**src/rtl/change_dispenser.sv**
```systemverilog
// Coin-return payout engine: pays an amount out greedily as 2-unit then 1-unit coins
// over a req/ack hopper handshake. Optional ack watchdog when DISPENSE_TIMEOUT_EN is defined.
module change_dispenser #(
    parameter int CHG_W       = 3,
    parameter int COIN_GAP    = 2,
    parameter int ACK_TIMEOUT = 64
) (
    input  logic             clk,
    input  logic             rst,
    input  logic             load,
    input  logic [CHG_W-1:0] change,
    input  logic             coin_ack,
    input  logic             hop1_empty,
    input  logic             hop2_empty,
    input  logic             fault_clr,
    output logic             busy,
    output logic             coin_req,
    output logic             coin_sel,
    output logic             done,
    output logic             fault,
    output logic [CHG_W-1:0] owed
);

    localparam int GAP_W = (COIN_GAP > 1) ? $clog2(COIN_GAP) : 1;

    if (CHG_W < 2 || ACK_TIMEOUT < 1) begin : g_bad_param
        $error("change_dispenser: CHG_W must be >= 2 and ACK_TIMEOUT >= 1");
    end

    typedef enum logic [2:0] {
        IDLE,
        SELECT,
        REQ,
        WAIT_ACK,
        GAP,
        FAULT
    } state_t;

    state_t           state, state_nx;
    logic             coin_req_nx, coin_sel_nx, done_nx;
    logic [CHG_W-1:0] owed_nx;
    logic [GAP_W-1:0] gap_cnt, gap_cnt_nx;
    logic [CHG_W-1:0] coin_val, owed_after;

`ifdef DISPENSE_TIMEOUT_EN
    localparam int TO_W = (ACK_TIMEOUT > 1) ? $clog2(ACK_TIMEOUT) : 1;
    logic [TO_W-1:0] to_cnt, to_cnt_nx;
`endif

    // Greedy selection in SELECT guarantees coin_val <= owed, so no underflow.
    assign coin_val   = coin_sel ? CHG_W'(2) : CHG_W'(1);
    assign owed_after = owed - coin_val;

    assign busy  = (state != IDLE) && (state != FAULT);
    assign fault = (state == FAULT);

    always_comb begin
        // NOTE: every signal gets a default before the case so no path infers a latch.
        state_nx    = state;
        coin_req_nx = coin_req;
        coin_sel_nx = coin_sel;
        done_nx     = 1'b0;
        owed_nx     = owed;
        gap_cnt_nx  = gap_cnt;
`ifdef DISPENSE_TIMEOUT_EN
        to_cnt_nx   = to_cnt;
`endif
        case (state)
            IDLE: begin
                if (load) begin
                    if (change != '0) begin
                        owed_nx  = change;
                        state_nx = SELECT;
                    end else begin
                        done_nx = 1'b1;
                    end
                end
            end
            SELECT: begin
                // Never overpay: a lone unit owed with no 1-unit coins is a fault.
                if (owed >= CHG_W'(2) && !hop2_empty) begin
                    coin_sel_nx = 1'b1;
                    state_nx    = REQ;
                end else if (!hop1_empty) begin
                    coin_sel_nx = 1'b0;
                    state_nx    = REQ;
                end else begin
                    state_nx = FAULT;
                end
            end
            REQ: begin
                coin_req_nx = 1'b1;
                state_nx    = WAIT_ACK;
`ifdef DISPENSE_TIMEOUT_EN
                to_cnt_nx   = '0;
`endif
            end
            WAIT_ACK: begin
                if (coin_ack) begin
                    coin_req_nx = 1'b0;
                    owed_nx     = owed_after;
                    if (COIN_GAP > 0) begin
                        gap_cnt_nx = '0;
                        state_nx   = GAP;
                    end else if (owed_after == '0) begin
                        done_nx  = 1'b1;
                        state_nx = IDLE;
                    end else begin
                        state_nx = SELECT;
                    end
                end
`ifdef DISPENSE_TIMEOUT_EN
                else if (to_cnt == TO_W'(ACK_TIMEOUT - 1)) begin
                    coin_req_nx = 1'b0;
                    state_nx    = FAULT;
                end else begin
                    to_cnt_nx = to_cnt + 1'b1;
                end
`endif
            end
            GAP: begin
                if (gap_cnt == GAP_W'(COIN_GAP - 1)) begin
                    if (owed == '0) begin
                        done_nx  = 1'b1;
                        state_nx = IDLE;
                    end else begin
                        state_nx = SELECT;
                    end
                end else begin
                    gap_cnt_nx = gap_cnt + 1'b1;
                end
            end
            FAULT: begin
                // fault_clr wins over a simultaneous load; the load is simply dropped.
                if (fault_clr) begin
                    owed_nx  = '0;
                    state_nx = IDLE;
                end
            end
            default: state_nx = IDLE;
        endcase
    end

    always_ff @(posedge clk) begin
        // NOTE: state registers use non-blocking assignments so every flop samples pre-edge values.
        if (rst) begin
            state    <= IDLE;
            coin_req <= 1'b0;
            coin_sel <= 1'b0;
            done     <= 1'b0;
            owed     <= '0;
            gap_cnt  <= '0;
        end else begin
            state    <= state_nx;
            coin_req <= coin_req_nx;
            coin_sel <= coin_sel_nx;
            done     <= done_nx;
            owed     <= owed_nx;
            gap_cnt  <= gap_cnt_nx;
        end
    end

`ifdef DISPENSE_TIMEOUT_EN
    always_ff @(posedge clk) begin
        if (rst) to_cnt <= '0;
        else     to_cnt <= to_cnt_nx;
    end
`endif

endmodule

```
**config.mk**
```make
export PLATFORM = ihp-sg13g2
export DESIGN_NAME = change_dispenser
export DESIGN_NICKNAME = d
export VERILOG_FILES = /design/src/rtl/change_dispenser.sv
export SDC_FILE = /design/constraint.sdc
export NUM_CORES = 1
export LEC_CHECK = 0
export ABC_AREA = 0
export BUFFER_PORTS_ARGS = -buffer_cell sg13g2_buf_2
export CAP_MARGIN = 10
export CORE_UTILIZATION = 35
export DETAILED_ROUTE_END_ITERATION = 16
export GPL_ROUTABILITY_DRIVEN = 0
export PLACE_DENSITY = 0.56
export SKIP_CTS_REPAIR_TIMING = 1
export SLEW_MARGIN = 40
export SYNTH_ARGS = -nofsm -noshare
export SYNTH_HDL_FRONTEND = slang
export SYNTH_SLANG_ARGS = --single-unit
```
**constraint.sdc**
```tcl
create_clock -name clk -period 1.3 [get_ports clk]
set_input_delay 0.065 -clock clk [delete_from_list [all_inputs] [get_ports clk]]
set_output_delay 0.065 -clock clk [all_outputs]
set_load 0.005 [all_outputs]
```
Word-level counts from Yosys, hierarchy flattened
Index checks and enable logic that the tools add are counted.
Widths: inputs -> output; s select.
- memories kept: 0
- output and inout port bits: 8
- memory bits (read-only): 0
- RAM bits: 0
- input port bits: 10
- logic and storage cells: 61
- bits in registers: 10
- bits in latches: 0
- $lt $le $gt $ge: 1
- eq/ne operators: 12
- add/sub/neg operators: 2
- reductions and logical operators: 15
- div/mod/pow operators: 0
- shift operators: 0
- muxes and demuxes: 25
- $mul: 0
- bitwise operators: 0
- operators with widths (kind ; count):
    $mux 3 ; 10
    $pmux 3 s6 ; 1
    $ne 2x2->1 const B ; 5
    $reduce_and 5->1 ; 2
    $mux 1 ; 9
    $pmux 3 s3 ; 1
    $reduce_bool 3->1 ; 3
    $eq 3x2->1 const B ; 2
    $eq 3x3->1 const B ; 2
    $logic_not 3->1 ; 2
    $pmux 1 s2 ; 3
    $reduce_and 2->1 ; 3
    $reduce_bool 2->1 ; 2
    $eq 3x1->1 const B ; 1
    $ge 3x2->1 const B ; 1
    $ne 3x3->1 const B ; 1
    $sub 3x2->3 ; 1
    $logic_and 1x1->1 ; 2
    $mux 2 ; 1
    $ne 2x1->1 const B ; 1
    $add 1x1->1 const B ; 1
    $logic_not 1->1 ; 1

Longest topological paths before layout
Gate-level depths: netlist of run 1.
- word-level depth: 4
- gate-level depth with buffers: 5

Worst setup path before layout of run 1
OpenSTA, ideal clock, no wires.
- path type: register to register
- start: register state[0]
- end: register owed[0]
- required time: 1.161 ns
- path slack: 0.385 ns
- stages on the path, launching flop included: 6
- setup time: 0.139 ns
- arrival time: 0.776 ns
- clock period less this slack: 0.915 ns
- path buffers: 1
- cell sequence: dfrbpq_1 -> buf_8 -> nor2b_2 -> and4_1 -> a221oi_1 -> a221oi_1
- cells in the longest elaborated chain, start to end: 3
- elaborated cells on any way between the ends: 10
- those cells by class: eq/ne: 6; mux: 1; reduce/logical: 3
- RTL lines (what ; line ; text):
    start, declared ; 39 ; state_t state, state_nx;
    start signal, assigned ; 154 ; state <= state_nx;
    $eq 3x3->1 (tied with other cells) ; 68 ; case (state)
    $ne 2x2->1 (no line) / $reduce_bool 3->1 (equally long branches) ; -- ;
    $reduce_and 5->1 (no line) ; -- ;
    end signal, assigned ; 158 ; owed <= owed_nx;
    end, declared ; 21 ; output logic [CHG_W-1:0] owed
Several ways; a longest one is shown, not always the timed one.
A chain may end at the register's enable or synchronous reset.

Worst setup path after layout of run 1
Ends and elaborated chain as after synthesis.

==> results of run 1 <==
[final cells by class]
| type | instances | area [um2] | area share |
|---|---|---|---|
| multi-input combinational | 72 | 742 | 0.466 |
| sequential | 10 | 490 | 0.308 |
| timing repair buffer | 25 | 212 | 0.133 |
| tie | 10 | 72.6 | 0.0456 |
| inverter | 8 | 49.0 | 0.0308 |
| clock buffer | 3 | 27.2 | 0.0171 |
[per-stage QoR]
| step | utilization | total power, mW | instance area [um2] | setup slack, ps | hold WS (ps) |
|---|---|---|---|---|---|
| 2_1_floorplan | - | 1.03 | 1420 | 385 | 178 |
| 3_3_place_gp | 0.421 | 1.17 | 1570 | 180 | 233 |
| 3_5_place_dp | 0.421 | 1.16 | 1570 | 189 | 235 |
| 4_1_cts | 0.429 | 1.28 | 1590 | 178 | 47.8 |
| 5_1_grt | 0.429 | 1.37 | 1590 | 57.6 | 37.0 |
| 6_report | 0.429 | 1.27 | 1590 | 165 | 55.0 |
[layout by cell type (no fill, tap or decap)]
| master | instances |
|---|---|
| nand4_1 | 2 |
| and2_1 | 5 |
| and4_1 | 1 |
| nand2b_1 | 4 |
| nor4_1 | 5 |
| nand2_1 | 5 |
| or3_2 | 1 |
| nor2_2 | 1 |
| or2_1 | 1 |
| dfrbpq_1 | 10 |
| tiehi | 10 |
| a22oi_1 | 5 |
| o21ai_1 | 5 |
| a21o_1 | 3 |
| nor2b_2 | 1 |
| inv_4 | 1 |
| or3_1 | 3 |
| nand3b_1 | 3 |
| buf_2 | 20 |
| nor3_1 | 3 |
| buf_1 | 8 |
| xnor2_1 | 1 |
| and3_1 | 2 |
| inv_1 | 7 |
| nor2b_1 | 3 |
| a21oi_1 | 6 |
| nor2_1 | 7 |
| a221oi_1 | 5 |
[sequential cells by signal, indices dropped and copies added, names as in the netlist]
| signal | flops |
|---|---|
| done | 1 |
| gap_cnt | 1 |
| owed | 3 |
| coin_req | 1 |
| coin_sel | 1 |
| state | 3 |
[layer usage]
layer | track usage | vias to the layer above
Metal5 | 0 | -
Metal4 | 0 | 0
Metal3 | 0.0592 | 12
Metal1 | - | 409
Metal2 | 0.116 | 326
[how the worst max path moves through the flow]
stage	end	slack (ps)
global placement	owed[0]	180
floorplan	owed[0]	380
detailed placement	owed[0]	190
finish	owed[0]	160
global route	owed[0]	60
CTS	owed[0]	180
[power breakdown]
part | switching, mW | total [mW] | internal, mW
Clock | 0.0689 | 0.115 | 0.0461
Combinational | 0.294 | 0.556 | 0.262
Sequential | 0.0633 | 0.600 | 0.537
[kinds of logic after synthesis]
group | count (synthesis) | synth area share
other | 1 | 0.00538
and+or+nand+nor | 47 | 0.343
xor gates and xnor gates | 1 | 0.0108
AOI/OAI and AO/OA | 24 | 0.196
buffers and inverters | 13 | 0.0820
DFF | 10 | 0.363
==> qor.csv, run 1 <==
stage;metric;value;unit
yosys;ys_seq_area_frac;0.363;
detailed_routing;avgViaCountPerCell;5.84;
timing;fin_worst_skew;0.296;ps
timing;drv_fanout;0;
timing;rsz0062_at_grt;no;
yosys;syn_area;1350;um2
detailed_routing;route.detailed.drc;0;
detailed_routing;post_drt_wl_per_cell;20.4;um
worst_hold_path;min_to;state[1];
setup_path;r2r_cells;5;
setup_path;cp.required;1350;ps
setup_path;cp_top_family;compound AO/OA/AOI/OAI gates;
yosys;synth.most_common_cell;dfrbpq_1;
cells_and_area;num_antenna_cells;0;
global_routing;grt_start_max_net_pins;9;
setup_path;critPathMaxFanout;7;
timing;fin_crit_sh;0.873;
die;design.core.area;3720;um2
setup_path;crit_slowest_cell;nand4_1;
detailed_routing;metal2Wirelength;1460;um
cts;root_buffer;buf_2;
cts;cts_tree;built;
timing;clock.fmax;881;MHz
die;start_util;0.363;
cells_and_area;drive_gt1_frac;0.188;
yosys;synthFlopType;dfrbpq_1;
die;tap_cells;0;
worst_hold_path;worstHoldStart;rst;
timing;finalSetupViolations;0;
placement;dpl.hpwl;2130;um
setup_path;cp_cell_sequence;buf_1 > inv_4 > nand4_1 > a221oi_1 > a221oi_1;
setup_path;crit_path_start_kind;flip-flop;
cts;cts_sinks;10;
setup_path;cp_num_cells;5;
power;p_per_area;798;nW/um2
worst_hold_path;holdPathStages;2;
detailed_routing;detail_route.iter0.violations;40;
yosys;synthTopCellsByCount;dfrbpq_1, inv_1, nor2_1;
detailed_routing;postRouteAntennaNets;0;
detailed_routing;drt_pre_antenna_iters;4;
die;die_w;97.1;um
yosys;syn_area_per_cell;14.1;um2
die;die_y;97.1;um
detailed_routing;wl_metal3;1110;um
placement;port_buffers;17;
setup_path;cp.arrival;1180;ps
timing;drv_slew;0;
detailed_routing;dr_wl_metal4;42;um
cells_and_area;fin_nets;140;
global_routing;grt_antenna_before_repair;0;
yosys;yosys_warnings;1;
cts;clock_path_buffers;2;
setup_path;end_kind;flip-flop;
yosys;synth_top_area_share;0.363;
timing;min_period;1140;ps
power;vdd_ir_drop_max;5650;uV
cells_and_area;fin_cells;128;
setup_path;reg2reg_to;owed[0];
global_routing;grt_pass1_vias;754;
global_routing;grt_usage;0.0419;
cells_and_area;syn_to_final_growth;18.0;%
setup_path;cpMostUsedCell;a221oi_1;
detailed_routing;top_layer_used;Metal4;
status;status;finished clean;
timing;hold_viol;0;
job;drv_cap;0;
setup_path;r2r_slack;160;ps
yosys;yosysTopAreaCell;dfrbpq_1;
yosys;ys_top_cells_by_area;dfrbpq_1, a221oi_1, nor4_1;
setup_path;worst-setup-path-type;reg2reg;
yosys;syn_inst;96;
cts;clk_latency;160;ps
die;num_io_pins;18;
cts;numCtsBuffers;3;
yosys;yosysUniqueCellTypes;30;
worst_hold_path;hold_path_class;in2reg;
setup_path;cp_num_buf_inv;2;
setup_path;slowest_delay;240;ps
global_routing;grt_pass1_wl;4280;um
setup_path;reg2reg_from;state[0];
cts;htree_levels;1;
detailed_routing;drt_wl_total;2620;um
timing;tns;0;ps
global_routing;grt-ovfl-total;0;
timing;relSlewSlack;0.892;
placement;dp.cells;125;
power;leakage;134;nW
detailed_routing;via_count;747;
die;die_area;9430;um2
cells_and_area;fillers;252;
cts;path_clk_slew;60;ps
setup_path;critPathLaunch;state[0];
die;num_rows;16;
timing;tightest_slew;271;ps
yosys;ys_ff_latch;10;
No activity file was read; power rests on OpenSTA's default activity.
==> run 2: changes to the inputs <==
- CORE_AREA: not set -> 18 18 81 84
- CORE_UTILIZATION: 35 -> not set
- DIE_AREA: not set -> 0 0 99 102
- PLACE_DENSITY: 0.56 -> 0.55
- clock period: 1.3 -> 1.2 ns (I/O delays scaled with it)
==> run 2 against run 1 <==
Effect of this change:
- largest cell class unchanged
- sequential power up 9.8%
- clock power up 9%
- wire length up 3.9%
- cell count down 0.78%
- design area down 0.34%
- flip-flop and latch count unchanged
- count of clock-buffer cells in the layout unchanged
==> qor.csv, run 2 (synthesis results as in run 1) <==
stage;metric;value;unit;change
cts;clk_latency;160;ps;about the same
setup_path;reg2reg_from;state[1];;
setup_path;cp.required;1250;ps;-100 ps
setup_path;cp_num_buf_inv;0;;-2
die;design.core.area;4010;um2;+7.9%
status;status;finished clean;;
detailed_routing;avgViaCountPerCell;6.02;;+3.1%
die;num_rows;17;;+1
die;num_io_pins;18;;unchanged
timing;tns;0;ps;unchanged
cts;htree_levels;1;;unchanged
detailed_routing;wl_metal3;1230;um;+11%
power;leakage;155;nW;+15%
cells_and_area;drive_gt1_frac;0.197;;+0.00935
worst_hold_path;min_to;coin_sel;;
detailed_routing;top_layer_used;Metal4;;
detailed_routing;dr_wl_metal4;60;um;+43%
cts;numCtsBuffers;3;;unchanged
cells_and_area;multi_input_area;742;um2;unchanged
cts;root_buffer;buf_2;;
cells_and_area;layout_common_cells;buf_2, dfrbpq_1, tiehi;;
setup_path;r2r_cells;4;;-1
global_routing;grt_antenna_before_repair;0;;unchanged
detailed_routing;detail_route.iter0.violations;52;;+30%
setup_path;cp_top_family;compound AO/OA/AOI/OAI gates;;
timing;rsz0062_at_grt;no;;
setup_path;reg2reg_to;owed[2];;
cells_and_area;largestRegisters;owed x3, state x3;;
global_routing;grt_pass1_wl;4380;um;+2.2%
detailed_routing;drt_pre_antenna_iters;4;;unchanged
die;tap_cells;0;;unchanged
detailed_routing;via_count;764;;+2.3%
worst_hold_path;hold_path_class;in2reg;;
setup_path;r2r_slack;100;ps;-70 ps
detailed_routing;post_drt_wl_per_cell;21.4;um;+4.7%
timing;drv_fanout;0;;unchanged
global_routing;grt_usage;0.0395;;-0.00234
timing;tightest_slew;310;ps;+39.1 ps
setup_path;cp_cell_sequence;nor2b_1 > a22oi_1 > a221oi_1 > a21o_1;;
timing;clock.fmax;908;MHz;+3.1%
power;totalPowerFinal;1.38;mW;+8.8%
detailed_routing;drt_wl_total;2720;um;+3.9%
setup_path;critPathMaxFanout;7;;unchanged
placement;dpl-instance-area;1560;um2;-0.46%
worst_hold_path;worstHoldStart;rst;;
cts;clock_path_buffers;2;;unchanged
timing;drv_slew;0;;unchanged
cells_and_area;seqCellArea;490;um2;unchanged
power;p_per_area;871;nW/um2;+9.1%
timing;relSlewSlack;0.876;;-0.0156
die;start_util;0.337;;-0.0266
setup_path;end_kind;flip-flop;;
die;die_area;10100;um2;+7.1%
setup_path;worst-setup-path-type;reg2reg;;
placement;dpl.hpwl;2210;um;+3.7%
setup_path;cp_num_cells;4;;-1
setup_path;slowest_delay;260;ps;+20 ps
timing;finalSetupViolations;0;;unchanged
timing;fin_crit_sh;0.918;;+0.0443
die;die_y;102;um;+5.0%
global_routing;grt_start_max_net_pins;9;;unchanged
cells_and_area;num_antenna_cells;0;;unchanged
timing;fin_worst_skew;0.338;ps;+0.0421 ps
cells_and_area;stdcell_area;1590;um2;-0.34%
cts;cts_tree;built;;
detailed_routing;route.detailed.drc;0;;unchanged
placement;port_buffers;17;;unchanged
global_routing;grt-ovfl-total;0;;unchanged
die;die_w;99;um;+2.0%
cells_and_area;syn_to_final_growth;17.6;%;
cts;cts_sinks;10;;unchanged
setup_path;crit_path_start_kind;flip-flop;;
job;drv_cap;0;;unchanged
detailed_routing;postRouteAntennaNets;0;;unchanged
cells_and_area;mostFrequentLayoutCell;buf_2;;
detailed_routing;metal2Wirelength;1430;um;-2.7%
cells_and_area;fin_nets;139;;-0.71%
timing;min_period;1100;ps;-34.2 ps
worst_hold_path;holdPathStages;2;;unchanged
setup_path;cp.arrival;1150;ps;-30 ps
timing;hold_viol;0;;unchanged
power;vdd_ir_drop_max;5220;uV;-7.6%
cts;path_clk_slew;60;ps;about the same
global_routing;grt_pass1_vias;752;;-0.27%
setup_path;crit_slowest_cell;dfrbpq_1;;
cells_and_area;fillers;267;;+6.0%
run 2: cell count changes in the layout (fill, tap and decap cells not counted):
cell   delta
buf_2     +1
buf_1     -2
run 2: metal layers:
layer,track usage,vias to the layer above
Metal2,0.101,343
Metal3,0.0609,14
Metal4,0,0
Metal5,0,-
Metal1,-,407
run 2: how the worst max path moves through the flow:
stage / slack (ps) / endpoint / from
finish: 100 / owed[2] / state[1]
global route: 20 / owed[0] / state[1]
CTS: 80 / owed[2] / state[0]
detailed placement: 90 / owed[2] / state[0]
global placement: 140 / owed[0] / state[0]
floorplan: 280 / owed[0] / state[0]
run 2: layout make-up:
| cell class | instances | share of cell area |
|---|---|---|
| tie | 10 | 0.0457 |
| inverter | 8 | 0.0309 |
| clock buffer | 3 | 0.0171 |
| sequential | 10 | 0.309 |
| timing repair buffer | 24 | 0.130 |
| multi-input combinational | 72 | 0.467 |
run 2: power by group:
group / internal (mW) / switching, mW
clock: 0.0500 / 0.0752
sequential: 0.581 / 0.0779
combinational: 0.283 / 0.315
run 2: stage by stage:
stage | setup slack (ps) | hold WS [ps] | cells | util
after floorplan | 285 | 173 | 105 | -
after global placement | 139 | 247 | 124 | 0.389
after detailed placement | 93.0 | 249 | 124 | 0.389
after CTS | 75.5 | 64.8 | 127 | 0.395
after global routing | 17.3 | 68.5 | 127 | 0.396
final | 98.9 | 72.2 | 127 | 0.396
==> run 3: changes to the inputs <==
- MAX_ROUTING_LAYER: not set -> Metal4
==> run 3 against run 2 <==
Effect of this change:
- clock skew up 1.4 ps
- design area unchanged
- hold slack better by 1.1 ps
- sequential power about the same
- register-to-register slack about the same
- global-route usage up 1.5 points
- sequential share of layout area unchanged
- via count down 1.2%
- die area unchanged
- flip-flop and latch count unchanged
- clock power about the same
- fmax up 0.37%
- highest routed layer unchanged
==> qor.csv, run 3 (synthesis results as in run 1) <==
stage;metric;value;unit;change
status;status;finished clean;;
cells_and_area;stdcell_area;1590;um2;unchanged
setup_path;end_kind;flip-flop;;
timing;drv_fanout;0;;unchanged
power;totalPowerFinal;1.38;mW;-0.16%
global_routing;grt_pass1_wl;4370;um;-0.16%
job;drv_cap;0;;unchanged
die;num_rows;17;;unchanged
detailed_routing;metal2Wirelength;1450;um;+1.5%
detailed_routing;top_layer_used;Metal4;;
cells_and_area;largestRegisters;owed x3, state x3;;
setup_path;cp.required;1250;ps;about the same
setup_path;critPathMaxFanout;7;;unchanged
die;die_w;99;um;unchanged
timing;timing.hold.ws;73.3;ps;+1.12 ps
setup_path;crit_path_start_kind;flip-flop;;
cells_and_area;seqCellArea;490;um2;unchanged
power;leakage;155;nW;unchanged
worst_hold_path;hold_path_class;in2reg;;
placement;place_ws;93.0;ps;unchanged
cells_and_area;mostFrequentLayoutCell;buf_2;;
global_routing;grt-ovfl-total;0;;unchanged
cts;root_buffer;buf_2;;
timing;tns;0;ps;unchanged
timing;fin_worst_skew;1.72;ps;+1.38 ps
timing;min_period;1100;ps;-4.07 ps
cts;cts_tree;built;;
timing;fin_ws;103;ps;+4.07 ps
timing;finalSetupViolations;0;;unchanged
cells_and_area;fillers;267;;unchanged
detailed_routing;route.detailed.drc;0;;unchanged
setup_path;cp.arrival;1150;ps;about the same
cts;numCtsBuffers;3;;unchanged
timing;rsz0062_at_grt;no;;
cells_and_area;post-route-util;0.396;;unchanged
timing;hold_viol;0;;unchanged
global_routing;grt_usage;0.0547;;+0.0152
die;num_io_pins;18;;unchanged
setup_path;worst-setup-path-type;reg2reg;;
cts;path_clk_slew;60;ps;about the same
placement;dpl-instance-area;1560;um2;unchanged
cells_and_area;layout_common_cells;buf_2, dfrbpq_1, tiehi;;
detailed_routing;dr_wl_metal4;48;um;-20%
global_routing;grt_start_max_net_pins;9;;unchanged
timing;relSlewSlack;0.878;;+0.00203
power;vdd_ir_drop_max;5230;uV;+0.19%
cells_and_area;fin_nets;139;;unchanged
power;p_per_area;869;nW/um2;-0.16%
detailed_routing;drt_pre_antenna_iters;4;;unchanged
cts;cts_sinks;10;;unchanged
die;start_util;0.337;;unchanged
cells_and_area;drive_gt1_frac;0.197;;unchanged
detailed_routing;via_count;755;;-1.2%
cells_and_area;syn_to_final_growth;17.6;%;unchanged
cts;clk_latency;160;ps;about the same
die;die_y;102;um;unchanged
timing;drv_slew;0;;unchanged
placement;dp.cells;124;;unchanged
cells_and_area;multi_input_area;742;um2;unchanged
detailed_routing;detail_route.iter0.violations;62;;+19%
placement;dpl.hpwl;2210;um;unchanged
detailed_routing;postRouteAntennaNets;0;;unchanged
cells_and_area;fin_cells;127;;unchanged
die;die_area;10100;um2;unchanged
cts;htree_levels;1;;unchanged
detailed_routing;post_drt_wl_per_cell;21.4;um;about the same
die;tap_cells;0;;unchanged
global_routing;grt_pass1_vias;758;;+0.80%
detailed_routing;wl_metal3;1220;um;-0.65%
detailed_routing;avgViaCountPerCell;5.94;;-1.2%
detailed_routing;drt_wl_total;2720;um;about the same
cells_and_area;num_antenna_cells;0;;unchanged
global_routing;grt_antenna_before_repair;0;;unchanged
die;design.core.area;4010;um2;unchanged
timing;tightest_slew;305;ps;-5.10 ps
timing;fin_crit_sh;0.914;;-0.00339
placement;port_buffers;17;;unchanged
cts;clock_path_buffers;2;;unchanged
timing;clock.fmax;912;MHz;+0.37%
## run 3: cell counts in the layout (fill, tap and decap cells not counted)
No cell type changed its count.
## run 3: metal layers
metal	global-route usage	vias up
Metal2	0.102	338
Metal1	-	407
Metal5	-	-
Metal3	0.0609	10
Metal4	0	0
## run 3: power by group
part,switching (mW),total (mW),internal [mW]
sequential,0.0781,0.660,0.582
clock,0.0742,0.124,0.0500
combinational,0.313,0.596,0.283
## run 3: final timing paths
kind | slack [ps] | start | to | cells after the start
worst min-delay path | 70 | rst | coin_sel | 2
worst max-delay path | 100 | state[1] | owed[2] | 4
worst max register to register | 100 | state[1] | owed[2] | 4
worst min register to register | 310 | coin_req | coin_req | 2
## run 3: layout make-up
cell class / count / share of cell area
multi-input cells: 72 / 0.467
tie cells: 10 / 0.0457
inverters: 8 / 0.0309
clock buffers: 3 / 0.0171
repair buffers: 24 / 0.130
flip-flops and latches: 10 / 0.309
## run 3: worst max-delay path: stages (launching register included)
cell and delay (ps):
dfrbpq_1 260, nor2b_1 190, a22oi_1 230, a221oi_1 200
a21o_1 110
